File: src/rtl/mem_access_ctrl_pkg.sv
// Shared types, opcodes and decode helpers for the MEM-stage data-memory access controller.
package mem_access_ctrl_pkg;

   localparam int unsigned DATA_W = 32;
   localparam int unsigned BE_W   = 4;
   localparam int unsigned OPC_W  = 6;

   localparam logic [OPC_W-1:0] OPCODE_LB  = 6'h20;
   localparam logic [OPC_W-1:0] OPCODE_LH  = 6'h21;
   localparam logic [OPC_W-1:0] OPCODE_LW  = 6'h23;
   localparam logic [OPC_W-1:0] OPCODE_LBU = 6'h24;
   localparam logic [OPC_W-1:0] OPCODE_LHU = 6'h25;
   localparam logic [OPC_W-1:0] OPCODE_LWU = 6'h27;
   localparam logic [OPC_W-1:0] OPCODE_SB  = 6'h28;
   localparam logic [OPC_W-1:0] OPCODE_SH  = 6'h29;
   localparam logic [OPC_W-1:0] OPCODE_SW  = 6'h2B;

   localparam logic [BE_W-1:0] MEM_BE_ALL = 4'b1111;

   typedef enum logic [1:0] {
      MEM_ST_IDLE = 2'd0,
      MEM_ST_WAIT = 2'd1,
      MEM_ST_DONE = 2'd2
   } mem_state_e;

   typedef enum logic [1:0] {
      MEM_SIZE_B = 2'd0,
      MEM_SIZE_H = 2'd1,
      MEM_SIZE_W = 2'd2
   } mem_size_e;

   typedef struct packed {
      logic      valid;
      mem_size_e size;
      logic      sext;
   } mem_dec_t;

   // Access attributes latched at acceptance and held for the whole bus cycle.
   typedef struct packed {
      logic      we;
      mem_size_e size;
      logic      sext;
      logic [1:0] off;
   } mem_op_t;

   function automatic mem_dec_t mem_decode(input logic [OPC_W-1:0] opcode);
      mem_dec_t d;
      d = '{valid: 1'b1, size: MEM_SIZE_W, sext: 1'b0};
      case (opcode)
         OPCODE_LB:             d = '{valid: 1'b1, size: MEM_SIZE_B, sext: 1'b1};
         OPCODE_LBU, OPCODE_SB: d = '{valid: 1'b1, size: MEM_SIZE_B, sext: 1'b0};
         OPCODE_LH:             d = '{valid: 1'b1, size: MEM_SIZE_H, sext: 1'b1};
         OPCODE_LHU, OPCODE_SH: d = '{valid: 1'b1, size: MEM_SIZE_H, sext: 1'b0};
         OPCODE_LW, OPCODE_LWU,
         OPCODE_SW:             d = '{valid: 1'b1, size: MEM_SIZE_W, sext: 1'b0};
         default:               d = '{valid: 1'b0, size: MEM_SIZE_W, sext: 1'b0};
      endcase
      return d;
   endfunction

   function automatic logic mem_aligned(input mem_size_e size, input logic [1:0] off);
      case (size)
         MEM_SIZE_H: return (off[0] == 1'b0);
         MEM_SIZE_W: return (off == 2'b00);
         default:    return 1'b1;
      endcase
   endfunction

endpackage

File: src/rtl/mem_access_ctrl_if.sv
// Data-memory req/ack bus between the MEM-stage controller and the memory.
interface mem_access_ctrl_if #(
   parameter int unsigned ADDR_W = 32
);
   logic              req;
   logic              we;
   logic [ADDR_W-1:0] addr;
   logic [3:0]        be;
   logic [31:0]       wdata;
   logic              ack;
   logic [31:0]       rdata;

   modport master (output req, we, addr, be, wdata, input ack, rdata);
   modport slave  (input req, we, addr, be, wdata, output ack, rdata);
endinterface

File: src/rtl/mem_access_ctrl_load_extender.sv
// Load lane select plus sign/zero extension; purely combinational so the WB checker can reuse it.
module mem_access_ctrl_load_extender
   import mem_access_ctrl_pkg::*;
(
   input  logic [DATA_W-1:0] word,
   input  mem_size_e         size,
   input  logic              sext,
   input  logic [1:0]        off,
   output logic [DATA_W-1:0] data_c
);

   logic [7:0]  byte_lane;
   logic [15:0] half_lane;

   always_comb begin
      byte_lane = word[7:0];
      case (off)
         2'd1:    byte_lane = word[15:8];
         2'd2:    byte_lane = word[23:16];
         2'd3:    byte_lane = word[31:24];
         default: byte_lane = word[7:0];
      endcase
      half_lane = off[1] ? word[31:16] : word[15:0];

      data_c = word;
      case (size)
         MEM_SIZE_B: data_c = sext ? {{24{byte_lane[7]}}, byte_lane} : {24'd0, byte_lane};
         MEM_SIZE_H: data_c = sext ? {{16{half_lane[15]}}, half_lane} : {16'd0, half_lane};
         default:    data_c = word;
      endcase
   end

endmodule

File: src/rtl/mem_access_ctrl.sv
// MEM-stage data-memory access controller: sizes/aligns loads and stores, runs the req/ack
// handshake with timeout, and stalls the pipeline until each access resolves.
module mem_access_ctrl
   import mem_access_ctrl_pkg::*;
#(
   parameter int unsigned ADDR_W  = 32,
   parameter int unsigned TIMEOUT = 16,
   parameter int unsigned CNT_W   = 5
)(
   input  logic              clk,
   input  logic              i_rst,
   input  logic              i_mem_read,
   input  logic              i_mem_write,
   input  logic [OPC_W-1:0]  i_opcode,
   input  logic [ADDR_W-1:0] i_addr,
   input  logic [DATA_W-1:0] i_wdata,
   output logic              o_stall,
   output logic [DATA_W-1:0] o_rdata,
   output logic              o_rvalid,
   output logic              o_misaligned,
   output logic              o_bus_err,
   mem_access_ctrl_if.master mem
);

   mem_state_e        state_q, state_d;
   logic [CNT_W-1:0]  cnt_q, cnt_d;
   mem_op_t           op_q, op_d;
   logic              req_q, req_d;
   logic              we_q, we_d;
   logic [ADDR_W-1:0] addr_q, addr_d;
   logic [BE_W-1:0]   be_q, be_d;
   logic [DATA_W-1:0] wdata_q, wdata_d;
   logic [DATA_W-1:0] rdata_q, rdata_d;
   logic              rvalid_q, rvalid_d;
   logic              misaligned_q, misaligned_d;
   logic              bus_err_q, bus_err_d;
   logic              stall_c;

   mem_dec_t          dec;
   logic [BE_W-1:0]   st_be;
   logic [DATA_W-1:0] st_wdata;
   logic [DATA_W-1:0] ld_data_c;

   mem_access_ctrl_load_extender u_load_extender (
      .word   (mem.rdata),
      .size   (op_q.size),
      .sext   (op_q.sext),
      .off    (op_q.off),
      .data_c (ld_data_c)
   );

   // Store lane placement from the incoming request.
   always_comb begin
      dec      = mem_decode(i_opcode);
      st_be    = MEM_BE_ALL;
      st_wdata = i_wdata;
      case (dec.size)
         MEM_SIZE_B: begin
            st_be    = BE_W'(4'b0001 << i_addr[1:0]);
            st_wdata = {4{i_wdata[7:0]}};
         end
         MEM_SIZE_H: begin
            st_be    = i_addr[1] ? 4'b1100 : 4'b0011;
            st_wdata = {2{i_wdata[15:0]}};
         end
         default: begin
            st_be    = MEM_BE_ALL;
            st_wdata = i_wdata;
         end
      endcase
   end

   // Next-state and next-output logic.
   always_comb begin
      state_d      = state_q;
      cnt_d        = cnt_q;
      op_d         = op_q;
      req_d        = req_q;
      we_d         = we_q;
      addr_d       = addr_q;
      be_d         = be_q;
      wdata_d      = wdata_q;
      rdata_d      = rdata_q;
      rvalid_d     = 1'b0;
      misaligned_d = 1'b0;
      bus_err_d    = 1'b0;
      stall_c      = 1'b0;

      case (state_q)
         MEM_ST_IDLE: begin
            if (i_mem_read || i_mem_write) begin
               if (dec.valid && mem_aligned(dec.size, i_addr[1:0])) begin
                  stall_c = 1'b1;
                  state_d = MEM_ST_WAIT;
                  cnt_d   = '0;
                  req_d   = 1'b1;
                  we_d    = i_mem_write;
                  addr_d  = {i_addr[ADDR_W-1:2], 2'b00};
                  be_d    = i_mem_write ? st_be : MEM_BE_ALL;
                  wdata_d = i_mem_write ? st_wdata : '0;
                  op_d    = '{we: i_mem_write, size: dec.size, sext: dec.sext, off: i_addr[1:0]};
               end else begin
                  misaligned_d = 1'b1;
               end
            end
         end
         MEM_ST_WAIT: begin
            stall_c = 1'b1;
            if (mem.ack) begin
               req_d   = 1'b0;
               cnt_d   = '0;
               state_d = MEM_ST_DONE;
               if (!op_q.we) begin
                  rvalid_d = 1'b1;
                  rdata_d  = ld_data_c;
               end
            end else if (cnt_q == CNT_W'(TIMEOUT - 1)) begin
               req_d     = 1'b0;
               cnt_d     = '0;
               bus_err_d = 1'b1;
               rdata_d   = '0;
               state_d   = MEM_ST_DONE;
            end else begin
               cnt_d = cnt_q + CNT_W'(1);
            end
         end
         MEM_ST_DONE: begin
            state_d = MEM_ST_IDLE;
         end
         default: begin
            state_d = MEM_ST_IDLE;
         end
      endcase
   end

   always_ff @(posedge clk) begin
      if (i_rst) begin
         state_q      <= MEM_ST_IDLE;
         cnt_q        <= '0;
         op_q         <= '0;
         req_q        <= 1'b0;
         we_q         <= 1'b0;
         addr_q       <= '0;
         be_q         <= '0;
         wdata_q      <= '0;
         rdata_q      <= '0;
         rvalid_q     <= 1'b0;
         misaligned_q <= 1'b0;
         bus_err_q    <= 1'b0;
      end else begin
         state_q      <= state_d;
         cnt_q        <= cnt_d;
         op_q         <= op_d;
         req_q        <= req_d;
         we_q         <= we_d;
         addr_q       <= addr_d;
         be_q         <= be_d;
         wdata_q      <= wdata_d;
         rdata_q      <= rdata_d;
         rvalid_q     <= rvalid_d;
         misaligned_q <= misaligned_d;
         bus_err_q    <= bus_err_d;
      end
   end

   assign o_stall      = stall_c;
   assign o_rdata      = rdata_q;
   assign o_rvalid     = rvalid_q;
   assign o_misaligned = misaligned_q;
   assign o_bus_err    = bus_err_q;
   assign mem.req      = req_q;
   assign mem.we       = we_q;
   assign mem.addr     = addr_q;
   assign mem.be       = be_q;
   assign mem.wdata    = wdata_q;

endmodule

File: src/flat_wrapper.sv
// flat-port wrapper written by rule: the top's interface ports become plain ports
module mem_access_ctrl_flat import mem_access_ctrl_pkg::*;
#(
   parameter int unsigned ADDR_W  = 32,
   parameter int unsigned TIMEOUT = 16,
   parameter int unsigned CNT_W   = 5
)
  (clk, i_rst, i_mem_read, i_mem_write, i_opcode, i_addr, i_wdata, o_stall, o_rdata, o_rvalid, o_misaligned, o_bus_err, mem_req, mem_we, mem_addr, mem_be, mem_wdata, mem_ack, mem_rdata);
  mem_access_ctrl_if #(.ADDR_W(ADDR_W)) mem_i ();
  input  logic clk;
  input  logic i_rst;
  input  logic i_mem_read;
  input  logic i_mem_write;
  input  logic [OPC_W-1:0] i_opcode;
  input  logic [ADDR_W-1:0] i_addr;
  input  logic [DATA_W-1:0] i_wdata;
  output logic o_stall;
  output logic [DATA_W-1:0] o_rdata;
  output logic o_rvalid;
  output logic o_misaligned;
  output logic o_bus_err;
  output wire logic [$bits(mem_i.req)-1:0] mem_req;
  output wire logic [$bits(mem_i.we)-1:0] mem_we;
  output wire logic [$bits(mem_i.addr)-1:0] mem_addr;
  output wire logic [$bits(mem_i.be)-1:0] mem_be;
  output wire logic [$bits(mem_i.wdata)-1:0] mem_wdata;
  input wire logic [$bits(mem_i.ack)-1:0] mem_ack;
  input wire logic [$bits(mem_i.rdata)-1:0] mem_rdata;
  assign mem_req = mem_i.req;
  assign mem_we = mem_i.we;
  assign mem_addr = mem_i.addr;
  assign mem_be = mem_i.be;
  assign mem_wdata = mem_i.wdata;
  assign mem_i.ack = mem_ack;
  assign mem_i.rdata = mem_rdata;
  mem_access_ctrl #(.ADDR_W(ADDR_W), .TIMEOUT(TIMEOUT), .CNT_W(CNT_W)) u_core (.clk(clk), .i_rst(i_rst), .i_mem_read(i_mem_read), .i_mem_write(i_mem_write), .i_opcode(i_opcode), .i_addr(i_addr), .i_wdata(i_wdata), .o_stall(o_stall), .o_rdata(o_rdata), .o_rvalid(o_rvalid), .o_misaligned(o_misaligned), .o_bus_err(o_bus_err), .mem(mem_i));
endmodule
File: config.mk
export PLATFORM = ihp-sg13g2
export DESIGN_NAME = mem_access_ctrl_flat
export DESIGN_NICKNAME = d
export VERILOG_FILES = /design/src/rtl/mem_access_ctrl_pkg.sv /design/src/rtl/mem_access_ctrl_if.sv /design/src/rtl/mem_access_ctrl_load_extender.sv /design/src/rtl/mem_access_ctrl.sv /design/src/flat_wrapper.sv
export SDC_FILE = /design/constraint.sdc
export NUM_CORES = 1
export LEC_CHECK = 0
export BUFFER_PORTS_ARGS = -buffer_cell sg13g2_buf_2
export CORE_MARGIN = 22
export CORE_UTILIZATION = 56
export CTS_CLUSTER_DIAMETER = 120
export DETAILED_ROUTE_END_ITERATION = 7
export PLACE_DENSITY = 0.88
export SYNTH_ARGS = -nofsm -noshare
export SYNTH_HDL_FRONTEND = slang
export SYNTH_SLANG_ARGS = --single-unit
File: constraint.sdc
create_clock -name clk -period 2.8 [get_ports clk]
set_input_delay 0.14 -clock clk [delete_from_list [all_inputs] [get_ports clk]]
set_output_delay 0.14 -clock clk [all_outputs]
set_load 0.02 [all_outputs]
File: ihp-sg13g2_excerpts/config.mk
# From ihp-sg13g2/config.mk (excerpt)
# The design's config.mk overrides what is set with ?=.
export DONT_USE_CELLS += \
sg13g2_lgcp_1 \
sg13g2_sighold \
sg13g2_slgcp_1 \
sg13g2_dfrbp_2
export IO_PLACER_V ?= Metal2
export IO_PLACER_H ?= Metal3
export MIN_ROUTING_LAYER    ?= Metal2
export MAX_ROUTING_LAYER    ?= Metal5
File: ihp-sg13g2_excerpts/tech.lef
# From ihp-sg13g2/lef/sg13g2_tech.lef (excerpt)
LAYER Metal1
  TYPE ROUTING ;
  DIRECTION HORIZONTAL ;
  PITCH 0.42 ;
  WIDTH 0.16 ;
END Metal1
LAYER Metal2
  TYPE ROUTING ;
  DIRECTION VERTICAL ;
  PITCH 0.48 ;
  WIDTH 0.20 ;
END Metal2
LAYER Metal3
  TYPE ROUTING ;
  DIRECTION HORIZONTAL ;
  PITCH 0.42 ;
  WIDTH 0.20 ;
END Metal3
LAYER Metal4
  TYPE ROUTING ;
  DIRECTION VERTICAL ;
  PITCH 0.48 ;
  WIDTH 0.20 ;
END Metal4
LAYER Metal5
  TYPE ROUTING ;
  DIRECTION HORIZONTAL ;
  PITCH 0.42 ;
  WIDTH 0.20 ;
END Metal5
# From ihp-sg13g2/lef/sg13g2_stdcell.lef (excerpt)
SITE CoreSite
  CLASS CORE ;
  SIZE 0.48 BY 3.78 ;
END CoreSite
File: ihp-sg13g2_excerpts/setRC.tcl
# From ihp-sg13g2/setRC.tcl (excerpt)
# kohm/um and pF/um, for estimates until the routed wires are extracted.
set_layer_rc -layer Metal2 -resistance 2.53519E-03 -capacitance 1.69121E-04
set_layer_rc -layer Metal3 -resistance 1.54329E-03 -capacitance 1.82832E-04
set_layer_rc -layer Metal4 -resistance 6.31424E-04 -capacitance 1.66454E-04
set_layer_rc -layer Metal5 -resistance 6.84051E-04 -capacitance 8.57431E-05
set_wire_rc -signal -resistance 2.07259E-03 -capacitance 1.73072E-04
set_wire_rc -clock -resistance 2.48603E-03 -capacitance 1.44812E-04
File: ihp-sg13g2_excerpts/cells.lib
/* An excerpt, not the whole library; the values are those that the flow read. It holds, for a
   selection of cell families, the type with the most instances after synthesis of run 1. It also
   covers part of the worst setup path after layout of run 1. Delay tables are given for some arcs
   of that path, cut to the rows and columns near its slews and loads. Where several tables fit an
   arc's edges, the slowest sets its delay; tables that set no delay on this path are left out. The
   other tables are samples, cut to their first index points. Everything else is left out. */
/* ihp-sg13g2/lib/sg13g2_stdcell_typ_1p20V_25C.lib */
library (sg13g2_stdcell_typ_1p20V_25C) {
  delay_model : table_lookup;
  capacitive_load_unit (1,pf);
  leakage_power_unit : "1pW";
  time_unit : "1ns";
  voltage_unit : "1V";
  nom_temperature : 25;
  nom_voltage : 1.2;
  operating_conditions (sg13g2_stdcell_typ_1p20V_25C) {
    process : 1;
    temperature : 25;
    voltage : 1.2;
  }
  lu_table_template (TIMING_DELAY_7x7ds1) {
    variable_1 : input_net_transition;
    variable_2 : total_output_net_capacitance;
  }
  power_lut_template (passive_POWER_7x1ds1) {
    variable_1 : input_transition_time;
  }
  cell (sg13g2_a21oi_1) {
    area : 9.072;
    cell_leakage_power : 114.477;
    pin (Y) {
      direction : "output";
      function : "!((A1*A2)+B1)";
      max_capacitance : 0.3;
      timing () {
        related_pin : "A2";
        timing_sense : negative_unate;
        timing_type : combinational;
        cell_fall (TIMING_DELAY_7x7ds1) {
          index_1 ("0.0186, 0.0966");
          index_2 ("0.001, 0.0234");
          values ( \
            "0.0437264, 0.138243", \
            "0.0725252, 0.175583" \
          );
        }
      }
    }
    pin (A1) {
      direction : "input";
      capacitance : 0.00301392;
      rise_capacitance : 0.00298592;
      fall_capacitance : 0.00304192;
    }
    pin (A2) {
      direction : "input";
      capacitance : 0.00304949;
      rise_capacitance : 0.00309582;
      fall_capacitance : 0.00300316;
    }
    pin (B1) {
      direction : "input";
      capacitance : 0.00287829;
      rise_capacitance : 0.0029488;
      fall_capacitance : 0.00280779;
    }
  }
  cell (sg13g2_a22oi_1) {
    area : 10.8486;
    pin (Y) {
      direction : "output";
      function : "!((A1*A2)+(B1*B2))";
      max_capacitance : 0.3;
      timing () {
        related_pin : "B1";
        timing_sense : negative_unate;
        timing_type : combinational;
        when : "(A1 * !A2)";
        cell_rise (TIMING_DELAY_7x7ds1) {
          index_1 ("0.0186, 0.0966");
          index_2 ("0.0234, 0.039");
          values ( \
            "0.189285, 0.279486", \
            "0.225227, 0.315707" \
          );
        }
      }
    }
    pin (A1) {
      direction : "input";
      capacitance : 0.00310361;
      rise_capacitance : 0.00308057;
      fall_capacitance : 0.00312665;
    }
    pin (A2) {
      direction : "input";
      capacitance : 0.00309569;
      rise_capacitance : 0.00314706;
      fall_capacitance : 0.00304433;
    }
    pin (B1) {
      direction : "input";
      capacitance : 0.00303787;
      rise_capacitance : 0.00317505;
      fall_capacitance : 0.0029007;
    }
    pin (B2) {
      direction : "input";
      capacitance : 0.00301539;
      rise_capacitance : 0.00307879;
      fall_capacitance : 0.002952;
    }
  }
  cell (sg13g2_buf_1) {
    area : 7.2576;
    pin (X) {
      direction : "output";
      function : "A";
      max_capacitance : 0.3;
      timing () {
        related_pin : "A";
        timing_sense : positive_unate;
        timing_type : combinational;
        cell_fall (TIMING_DELAY_7x7ds1) {
          index_1 ("0.0186, 0.0966, 0.174, 0.3294");
          index_2 ("0.0234, 0.039, 0.0648");
          values ( \
            "0.107891, 0.142774, 0.200168", \
            "0.142136, 0.177085, 0.234525", \
            "0.163464, 0.198522, 0.256115", \
            "0.194589, 0.229552, 0.287209" \
          );
        }
      }
    }
    pin (A) {
      direction : "input";
      capacitance : 0.00226339;
      rise_capacitance : 0.00229273;
      fall_capacitance : 0.00223405;
    }
  }
  cell (sg13g2_buf_2) {
    area : 9.072;
    pin (X) {
      direction : "output";
      function : "A";
      max_capacitance : 0.6;
      timing () {
        related_pin : "A";
        timing_sense : positive_unate;
        timing_type : combinational;
        cell_fall (TIMING_DELAY_7x7ds1) {
          index_1 ("0.0186, 0.0966");
          index_2 ("0.001, 0.0468");
          values ( \
            "0.0610477, 0.122568", \
            "0.0973287, 0.160149" \
          );
        }
      }
    }
    pin (A) {
      direction : "input";
      capacitance : 0.00261926;
      rise_capacitance : 0.002663;
      fall_capacitance : 0.00257552;
    }
  }
  cell (sg13g2_dfrbpq_1) {
    area : 48.9888;
    cell_leakage_power : 510.516;
    pin (Q) {
      direction : "output";
      function : "IQ";
      max_capacitance : 0.3;
    }
    pin (CLK) {
      direction : "input";
      capacitance : 0.00276968;
      rise_capacitance : 0.00296935;
      fall_capacitance : 0.00253673;
      internal_power () {
        rise_power (passive_POWER_7x1ds1) {
          index_1 ("0.0186, 0.0966");
          values ( \
            "0.0110468, 0.0106605" \
          );
        }
      }
    }
    pin (D) {
      direction : "input";
      capacitance : 0.00141962;
      rise_capacitance : 0.00140953;
      fall_capacitance : 0.00142972;
    }
    pin (RESET_B) {
      direction : "input";
      capacitance : 0.00508666;
      rise_capacitance : 0.00509659;
      fall_capacitance : 0.00507838;
    }
    ff (IQ,IQN) {
      clear : "RESET_B'";
      clocked_on : "CLK";
      next_state : "D";
    }
  }
  cell (sg13g2_mux2_1) {
    area : 18.144;
    cell_leakage_power : 246.339;
    pin (X) {
      direction : "output";
      function : "(!S*A0)+(S*A1)";
      max_capacitance : 0.3;
    }
    pin (A0) {
      direction : "input";
      capacitance : 0.00278055;
      rise_capacitance : 0.00282301;
      fall_capacitance : 0.00273808;
    }
    pin (A1) {
      direction : "input";
      capacitance : 0.00288461;
      rise_capacitance : 0.0029269;
      fall_capacitance : 0.00284232;
    }
    pin (S) {
      direction : "input";
      capacitance : 0.00505031;
      rise_capacitance : 0.00509659;
      fall_capacitance : 0.00500403;
    }
  }
  cell (sg13g2_nand2_1) {
    area : 7.2576;
    cell_leakage_power : 81.2456;
    pin (Y) {
      direction : "output";
      function : "!(A*B)";
      max_capacitance : 0.3;
      timing () {
        related_pin : "B";
        timing_sense : negative_unate;
        timing_type : combinational;
        cell_rise (TIMING_DELAY_7x7ds1) {
          index_1 ("0.0186, 0.0966, 0.174");
          index_2 ("0.001, 0.0234");
          values ( \
            "0.0264791, 0.090237", \
            "0.0522366, 0.133473", \
            "0.0659379, 0.1681" \
          );
        }
      }
    }
    pin (A) {
      direction : "input";
      capacitance : 0.00288593;
      rise_capacitance : 0.00292764;
      fall_capacitance : 0.00284422;
    }
    pin (B) {
      direction : "input";
      capacitance : 0.00297812;
      rise_capacitance : 0.00309603;
      fall_capacitance : 0.0028602;
    }
  }
}
The excerpt's cells in the synthesized netlist of run 1
- instances and area (cell ; count ; area of all instances (µm²)):
    nand2_1 ; 147 ; 1066.9
    dfrbpq_1 ; 115 ; 5633.7
    a21oi_1 ; 57 ; 517.1
    mux2_1 ; 42 ; 762.0
    a22oi_1 ; 27 ; 292.9
    buf_1 ; 15 ; 108.9
    buf_2 ; 11 ; 99.8
    other types (28) ; 213 ; 2260.7
    all cells ; 627 ; 10742.0

Worst setup path after layout of run 1, arc by arc
Extracted parasitics: loads include the wires, and delays are computed at the effective capacitance, not at the whole load.
- path kind: input port to flip-flop
- input arrival: 0.1400 ns
- arcs (cell ; pins ; edge in and out ; wire delay to the input (ns) ; slew at the input (ns) ; fanout ; load (pF) ; cell delay (ns)):
    dlygate4sd3_1 ; A->X ; fall->fall ; 0.0001 ; 0.0001 ; 1 ; 0.0077 ; 0.3722
    buf_2 ; A->X ; fall->fall ; 0.0001 ; 0.0501 ; 6 ; 0.0286 ; 0.1129
    nand2b_1 ; A_N->Y ; fall->fall ; 0.0003 ; 0.0560 ; 1 ; 0.0061 ; 0.1001
    a22oi_1 ; B1->Y ; fall->rise ; 0.0001 ; 0.0545 ; 6 ; 0.0304 ; 0.2460
    nand2_1 ; A->Y ; rise->fall ; 0.0003 ; 0.2809 ; 7 ; 0.0314 ; 0.2792
    buf_1 ; A->X ; fall->fall ; 0.0001 ; 0.2256 ; 8 ; 0.0406 ; 0.2120
    buf_1 ; A->X ; fall->fall ; 0.0007 ; 0.1318 ; 7 ; 0.0344 ; 0.1761
    nand2_1 ; B->Y ; fall->rise ; 0.0006 ; 0.1125 ; 1 ; 0.0036 ; 0.0651
    a21oi_1 ; A2->Y ; rise->fall ; 0.0000 ; 0.0459 ; 1 ; 0.0021 ; 0.0588
    dlygate4sd3_1 ; A->X ; fall->fall ; 0.0000 ; 0.0375 ; 1 ; 0.0025 ; 0.3747
- arrival: 2.1392 ns
- required time: 3.1008 ns
- slack: 0.9616 ns

==> flow_summary.ini, run 1 <==
[die]
dieArea_sq_um = 33300
placementRows = 36
start_util = 0.571
coreArea_sq_um = 18800
taps = 0
die_h_um = 183
die_w_um = 183
top_level_ports = 213

[route]
vias = 6301
vias_per_cell = 5.74
routed_wl_um = 32100
drc = 0
drt_first_pass_iters = 5
dr_wl_metal4_um = 2580
routedWlPerCell_um = 29.2
wl_metal2_um = 17200
drt_iter0_markers = 491
ant_nets = 0
wl_metal3_um = 12300

[pwr]
power_per_cell_area_nw_per_um2 = 259
peakVddDrop_uv = 11600
leakage_nw = 347

[global_route]
grt_pass1_vias = 6156
grt_max_degree = 17
grtUsageTotal = 0.128
grt_pass1_wl_um = 47100
grt_antenna_before_repair = 0
gr-total-overflow = 0

[final_layout]
fin_area_sq_um = 15400
seq_area_sq_um = 5630
n_antenna_cell = 0
layout-drive-gt1-share = 0.244
fin_nets = 1194
final_core_util = 0.819
multi_input_area_sq_um = 4180
num-fill-cells = 672
area_growth_pct = 43.5

[synth]
seq_area_frac_synth = 0.524
postSynthCellCount = 627
synth-seq-cells = 115
ys_warn_count = 1
ys_types = 35
synth_ff_type = dfrbpq_1
syn_area_per_cell_sq_um = 17.1
syn_area_sq_um = 10700

[setup_path]
worst-setup-path-type = input pin to flip-flop
end_kind = flip-flop
start_kind = input pin
cp.required_ns = 3.10
arrival_ns = 2.14
crit_fanout = 8

[placement]
place_ws_ns = 1.20
port_buffers = 210
place_area_sq_um = 13100
place.gp.congestion = 0.599
dp_hpwl_um = 20900

[timing]
drv_fanout = 1
rsz0062_at_grt = false
setup_viol = 0
tightest_slew_ns = 0.345
max-slew-margin-rel = 0.862
setup_tns_ns = 0
min_period_ns = 1.84
max_freq_mhz = 544
hold_viol = 0
fin_ws_ns = 0.962
slew_viol_final = 0
min_period_over_period = 0.657
clock_skew_ns = 0.0134

[cts]
cts_tree = done
clk_path_buf_depth = 3
cts_hold_buf = 82
cts_root_buf = buf_4
cts_buffers = 49
cts_htree_levels = 5
clock_latency_ns = 0.42
cts_setup_buffers = 0
cts_resized = 0
path_clk_slew_ns = 0.03
clock-sinks = 115

[outcome]
outcome = finished, violations left
violations = max-fanout violations

[worst_hold_path]
hp-class = input pin to flip-flop

[flow_run]
max_cap_viol_count = 0
Yosys cell counts (2+ instances only):
| library cell | count | share of area |
|---|---|---|
| a21oi_1 | 57 | 0.048 |
| nor4_1 | 4 | 0.0041 |
| inv_1 | 30 | 0.015 |
| buf_8 | 10 | 0.022 |
| a22oi_1 | 27 | 0.027 |
| nand3_1 | 34 | 0.029 |
| nor2_1 | 14 | 0.0095 |
| a21o_1 | 3 | 0.0035 |
| a221oi_1 | 8 | 0.011 |
| mux2_1 | 42 | 0.071 |
| nor3_1 | 9 | 0.0076 |
| nand2b_2 | 2 | 0.0027 |
| buf_16 | 2 | 0.0084 |
| nand2_1 | 147 | 0.099 |
| buf_1 | 15 | 0.010 |
| a21oi_2 | 2 | 0.0027 |
| dfrbpq_1 | 115 | 0.52 |
| o21ai_1 | 30 | 0.025 |
| and4_1 | 3 | 0.0041 |
| nor2b_1 | 12 | 0.010 |
| and2_1 | 5 | 0.0042 |
| nor3_2 | 2 | 0.0030 |
| buf_2 | 11 | 0.0093 |
| nand2b_1 | 11 | 0.0093 |
| or3_1 | 8 | 0.0095 |
| buf_4 | 14 | 0.019 |
| nand4_1 | 2 | 0.0020 |
worst max-delay path, cell delays in order:
cell and delay, ns:
dlygate4sd3_1 0.37, buf_2 0.11, nand2b_1 0.10, a22oi_1 0.25
nand2_1 0.28, buf_1 0.21, buf_1 0.18, nand2_1 0.07
a21oi_1 0.06, dlygate4sd3_1 0.37
report_power, final:
group          switching [mW]  total, mW  internal [mW]
Sequential             0.0112       2.27           2.26
Combinational           0.171      0.338          0.167
Clock                   0.523       1.38          0.860
placed cells by master (no fill, tap or decap), types with 9 or more instances in the layout:
cell type / synthesis / layout
a22oi_1: 27 / 27
nand2b_1: 11 / 11
buf_8: 10 / 16
o21ai_1: 30 / 30
inv_1: 30 / 43
dlygate4sd3_1: 0 / 83
nor3_1: 9 / 9
nor2_1: 14 / 14
buf_1: 15 / 53
nand2_1: 147 / 147
mux2_1: 42 / 42
nand3_1: 34 / 34
a21oi_1: 57 / 57
nor2b_1: 12 / 12
buf_2: 11 / 210
buf_4: 14 / 33
tiehi: 1 / 115
dfrbpq_1: 115 / 115
through the flow:
stage / power, mW / instances / hold slack (ns)
finish: 3.99 / 1098 / 0.0229
global route: 4.10 / 1098 / 0.000154
CTS: 3.95 / 1097 / 0.00167
detailed placement: 2.53 / 953 / 0.266
global placement: 2.53 / 953 / 0.266
floorplan: 2.44 / 742 / 0.246
flip-flops by register name, indices dropped and copies added, names as in the netlist, 2 cells and up:
register and cells:
u_core.cnt_q 5, u_core.mem.addr 30, u_core.mem.be 4, u_core.mem.wdata 32, u_core.o_rdata 32, u_core.op_q 5
u_core.state_q 2
metal layers:
layer / vias up / GRT usage / share of wire
Metal5: - / 0 / 0.0014
Metal4: 6 / 0.0184 / 0.080
Metal3: 326 / 0.168 / 0.38
Metal2: 2936 / 0.348 / 0.54
Metal1: 3033 / - / -
final cells by class:
class,count,share of cell area
Clock buffer,49,0.0556
Clock inverter,13,0.00459
Inverter,31,0.0113
Tie cell,117,0.0551
Sequential cell,115,0.366
Timing Repair Buffer,346,0.237
Multi-Input combinational cell,427,0.271
worst paths after layout:
kind | startpoint | endpoint | slack [ns] | cells past startpoint
worst max-delay path | i_addr[1] | u_core.mem.addr[30] | 0.96 | 10
worst min-delay path | mem_rdata[14] | u_core.o_rdata[14] | 0.02 | 3
worst max register to register | u_core.state_q[1] | u_core.mem.addr[30] | 1.00 | 8
worst min register to register | u_core.cnt_q[4] | u_core.cnt_q[4] | 0.27 | 1
logic make-up after synthesis:
logic type / Yosys count / share of synthesized area
other: 2 / 0.00135
DFF: 115 / 0.524
xor gates and xnor gates: 1 / 0.00135
muxes: 42 / 0.0709
AOI/OAI and AO/OA: 127 / 0.118
and+or+nand+nor: 257 / 0.199
buffers and inverters: 83 / 0.0850
Note: power is estimated with default switching activity, not from simulation.
==> inputs of run 2 (changes only) <==
- CORE_UTILIZATION: 56 -> 52
- PLACE_DENSITY: 0.88 -> 0.82
- clock period: 2.8 -> 1.8 ns (I/O delays scaled with it)
==> run 2 against run 1 <==
Against the previous run: the run still ends with max-fanout violations unresolved; first-iteration DRC count up 0.61%; die area is 5.8% higher; register-to-register slack worse by 0.80 ns; sequential share of layout area shrank 1.6 points; clock skew decreased by 0.0074 ns; combinational power rose by 54%; critical path depth unchanged; non-clock buffer count increased by 5; sequential power increased by 56%; power grew 94%; global-route usage down 1.1 points; clock power rose to 2.7 times the previous value; critical endpoint unchanged.
==> flow_summary.ini, run 2 (synthesis gave the netlist of run 1 again) <==
[setup_path]
crit_fanout = 8
start_kind = input pin
cp.required_ns = 2.04
worst-setup-path-type = input pin to flip-flop
arrival_ns = 1.90
end_kind = flip-flop

[timing]
setup_viol = 0
rsz0062_at_grt = false
hold_viol = 0
fin_ws_ns = 0.138
slew_viol_final = 0
setup_tns_ns = 0
min_period_over_period = 0.923
clock_skew_ns = 0.00593
max_freq_mhz = 602
max-slew-margin-rel = 0.790
min_period_ns = 1.66
drv_fanout = 1
tightest_slew_ns = 0.526

[global_route]
use_metal3 = 0.160
grt_pass1_vias = 6114
grt_antenna_before_repair = 0
metal2_usage = 0.321
top_usage_layer = Metal2
grt_pass1_wl_um = 46100
grtUsagemetal4 = 0.00541
grt_max_degree = 17
grtUsageTotal = 0.117
gr-total-overflow = 0

[cts]
clock_latency_ns = 0.36
path_clk_slew_ns = 0.02
cts_root_buf = buf_8
clk_path_buf_depth = 3
clock-sinks = 115
cts_buffers = 49
cts_htree_levels = 5
cts_tree = done

[die]
taps = 0
coreArea_sq_um = 20100
placementRows = 37
die_w_um = 188
dieArea_sq_um = 35200
top_level_ports = 213
start_util = 0.535
die_h_um = 188

[route]
dr_wl_metal4_um = 1790
wl_metal2_um = 17200
drt_first_pass_iters = 4
wl_metal3_um = 12300
routedWlPerCell_um = 28.5
drt_iter0_markers = 494
drc = 0
vias_per_cell = 5.62
ant_nets = 0
routed_wl_um = 31400
vias = 6195

[outcome]
violations = max-fanout violations
outcome = finished, violations left

[final_layout]
layout-drive-gt1-share = 0.248
final_cell_mix = buf_2 (214), nand2_1 (146), dfrbpq_1 (115), tiehi (115), dlygate4sd3_1 (85)
n_antenna_cell = 0
layout_commonest_cell = buf_2
fin_nets = 1199
fin_cells = 1103
area_growth_pct = 50.1
fin_area_sq_um = 16100

[placement]
dp_hpwl_um = 21200
dp.cells = 956
place.gp.congestion = 0.600
port_buffers = 210
place_ws_ns = 0.408
place_area_sq_um = 13200

[flow_run]
max_cap_viol_count = 0

[pwr]
power_per_cell_area_nw_per_um2 = 481
power.total_mw = 7.75
peakVddDrop_uv = 10800
leakage_nw = 400

[worst_hold_path]
hp-class = input pin to flip-flop
[run 2: worst paths after layout]
check	startpoint	end	slack [ns]	depth (start not counted)
max	i_opcode[3]	u_core.mem.addr[30]	0.14	10
min reg2reg	u_core.o_rdata[15]	u_core.o_rdata[15]	0.28	2
max reg2reg	u_core.state_q[0]	u_core.mem.addr[30]	0.20	8
min	mem_rdata[14]	u_core.o_rdata[14]	0.02	3
[run 2: worst max-delay path: stages]
cell	delay, ns
dlygate4sd3_1	0.38
buf_2	0.09
and2_1	0.13
nor4_2	0.23
nand2_2	0.15
buf_2	0.16
buf_1	0.16
nand2_1	0.07
a21oi_1	0.06
dlygate4sd3_1	0.38
[run 2: cell type report]
type | count | area [sq um]
timing repair buffer | 351 | 3710
sequential | 115 | 5630
tie | 117 | 849
inverter | 31 | 174
clock inverter | 13 | 70.8
multi-input combinational | 427 | 4190
fill | 735 | 3950
clock buffer | 49 | 1500
[run 2: what timing repair did]
item	4_1_cts	5_1_grt
setup buffers	0	0
endpoints found under the setup margin	0	1
resized for setup	0	1
hold buffers	85	0
hold endpoints to repair	84	0
[run 2: report_power, final]
part | internal (mW) | total, mW | switching, mW
Sequential | 3.52 | 3.54 | 0.0177
Combinational | 0.263 | 0.522 | 0.260
Clock | 2.65 | 3.69 | 1.04
Total | 6.43 | 7.75 | 1.32
[run 2: routing by layer]
metal   part of all wire  up-vias
Metal3              0.39      255
Metal2              0.55     2889
Metal4             0.057        2
Metal5           0.00054        -
Metal1                 -     3049
[run 2: metrics by stage]
| step | util | hold slack, ns |
|---|---|---|
| final | 0.803 | 0.0210 |
| after global routing | 0.803 | 0.00965 |
| after CTS | 0.803 | 0.000289 |
| after detailed placement | 0.656 | 0.262 |
| after global placement | 0.656 | 0.260 |
| after floorplan | - | 0.196 |
==> inputs of run 3 (changes only) <==
- CORE_UTILIZATION: 52 -> 53
- PLACE_DENSITY: 0.82 -> 0.83
- SYNTH_HIERARCHICAL: default -> 1
==> run 3 against run 2 <==
Against the previous run: largest cell class unchanged; power increased by 0.19%; final cell count rose by 3.9%; synthesized cell count is 9.4% higher; the flow still finishes with violations (max-fanout violations); register-to-register slack better by 0.07 ns; sequential share of layout area decreased by 0.61 points; clock skew down 0.00059 ns; critical path depth stayed put; worst setup slack better by 0.012 ns; worst hold slack worse by 0.015 ns; first-iteration DRC count is 27% lower.
==> flow_summary.ini, run 3 <==
[die]
dieArea_sq_um = 36200
taps = 0
placementRows = 38
die_h_um = 190
die_w_um = 190
start_util = 0.541
top_level_ports = 213
coreArea_sq_um = 21000

[worst_hold_path]
hold_start = i_wdata[21]
min_to = u_core/mem.wdata[21]
hp-class = input pin to flip-flop
hold_depth = 4

[synth]
syn_area_sq_um = 11300
ys_warn_count = 5
synth_most_common_cell = dfrbpq_1
synth_ff_type = dfrbpq_1
netlist_top_cells_count = dfrbpq_1 (115), nand2_1 (104), a21oi_1 (62)
synthSimpleGateAreaFrac = 0.216
seq_area_frac_synth = 0.497
postSynthCellCount = 686
ys_types = 33
synth_compound_area_frac = 0.138
synth_comb_area_leader = simple AND/OR/NAND/NOR gates
yosys.area_share.xor_xnor = 0
synthMuxAreaShare = 0.0704
yosysTopAreaCellShare = 0.497
synth-seq-cells = 115
syn_area_per_cell_sq_um = 16.5
synth_top_area_cell = dfrbpq_1
synthTopCellsByArea = dfrbpq_1 (50%), mux2_1 (7.0%), nand2_1 (6.7%), a21oi_1 (5.0%), o21ai_1 (3.7%)

[timing]
setup_tns_ns = 0
rsz0062_at_grt = false
max-slew-margin-rel = 0.831
min_period_ns = 1.65
tightest_slew_ns = 0.425
min_period_over_period = 0.916
hold_viol = 0
drv_fanout = 1
hold_ws_ns = 0.00627
max_freq_mhz = 606
slew_viol_final = 0
clock_skew_ns = 0.00533
setup_viol = 0

[global_route]
grt_pass1_wl_um = 44700
grt_antenna_before_repair = 0
grtUsageTotal = 0.109
grt_pass1_vias = 6233
grt_max_degree = 17
gr-total-overflow = 0

[cts]
cts_buffers = 49
cts_root_buf = buf_8
path_clk_slew_ns = 0.02
cts_tree = done
clock-sinks = 115
cts_htree_levels = 5
clock_latency_ns = 0.36
clk_path_buf_depth = 3

[pwr]
leakage_nw = 426
power.total_mw = 7.77
peakVddDrop_uv = 6570
power_per_cell_area_nw_per_um2 = 473

[final_layout]
final_cell_mix = buf_2 (213), dfrbpq_1 (115), tiehi (115)
area_growth_pct = 44.7
num-fill-cells = 836
n_antenna_cell = 0
layout-drive-gt1-share = 0.241
fin_nets = 1242
layout_commonest_cell = buf_2
fin_cells = 1146

[setup_path]
arrival_ns = 1.88
cp.required_ns = 2.03
worst-setup-path-type = input pin to flip-flop
r2r_cells = 7
rr_endpoint = u_core/mem.wdata[16]
start_kind = input pin
crit_fanout = 8
reg2reg_from = u_core/state_q[1]
rrSetupSlack_ns = 0.27
end_kind = flip-flop

[route]
routedWlPerCell_um = 26.1
highest_layer = Metal5
vias_per_cell = 5.46
routed_wl_um = 29900
wl_metal2_um = 16000
wl_metal3_um = 12500
drc = 0
dr_wl_metal4_um = 1370
drt_iter0_markers = 363
drt_first_pass_iters = 5
ant_nets = 0
vias = 6260

[placement]
dp.cells = 1025
port_buffers = 210
place.gp.congestion = 0.597
dp_hpwl_um = 21800

[outcome]
violations = max-fanout violations
outcome = finished, violations left

[flow_run]
max_cap_viol_count = 0
-- run 3: cell types whose count changed in the layout (fill, tap and decap cells not counted), moves of 17 or more --
cell,before,now
nand2_1,146,104
and2_1,5,45
dlygate4sd3_1,85,55
a21o_1,3,24
buf_1,52,69
nor2b_1,12,29
-- run 3: critical path, cell delays in order --
cell	delay, ns
dlygate4sd3_1	0.38
buf_2	0.09
and2_1	0.11
nor3_2	0.18
buf_2	0.18
buf_1	0.20
nor2b_1	0.09
a21oi_1	0.10
dlygate4sd3_1	0.40
o21ai_1	0.06
-- run 3: logic make-up after synthesis --
logic type | after synthesis
AND/OR/NAND/NOR | 285
AO/OA/AOI/OAI | 156
flip-flops | 115
buffers and inverters | 84
multiplexers | 44
other | 2
-- run 3: metrics by stage --
| stage | worst slack, ns | instance area, sq um | util |
|---|---|---|---|
| after detailed placement | 0.383 | 13900 | 0.664 |
| after global placement | 0.455 | 13900 | 0.664 |
| after global routing | 0.0701 | 16400 | 0.783 |
| after CTS | 0.140 | 16400 | 0.782 |
| after floorplan | 0.695 | 12200 | - |
| final | 0.151 | 16400 | 0.783 |
-- run 3: repair_timing --
action                                 CTS  global route
setup endpoints to repair                0             2
setup buffers                            0             4
hold buffers                            55             0
endpoints found under the hold margin   51             0
gates resized for setup                  0             1
-- run 3: how the worst max path moves through the flow --
stage                          startpoint                   end  slack, ns  cells past startpoint
final                         i_opcode[3]  u_core/mem.wdata[18]       0.15                     10
after global placement     u_core/op_q[4]    u_core/o_rdata[18]       0.45                      8
after detailed placement  u_core/cnt_q[1]     u_core/o_rdata[5]       0.38                      7
after CTS                     i_opcode[3]  u_core/mem.wdata[18]       0.14                      9
after floorplan            u_core/op_q[1]    u_core/o_rdata[25]       0.70                      9
after global routing          i_opcode[3]  u_core/mem.wdata[18]       0.07                     10
-- run 3: cell type report --
class                   count  area (sq um)  share of cell area
flip-flops and latches    115          5630               0.343
multi-input cells         485          4820               0.294
inverters                  27           147             0.00896
tie cells                 117           849              0.0517
clock inverters            13          70.8             0.00431
repair buffers            340          3380               0.206
clock buffers              49          1500              0.0917
-- run 3: per-layer routing --
metal   up-vias  global-route usage
Metal4        5             0.00484
Metal5        -                   0
Metal3      218               0.160
Metal2     2831               0.287
Metal1     3206                   -
-- run 3: report_power, final --
| group | switching [mW] | internal [mW] |
|---|---|---|
| sequential | 0.0187 | 3.53 |
| clock | 1.03 | 2.65 |
| combinational | 0.276 | 0.268 |
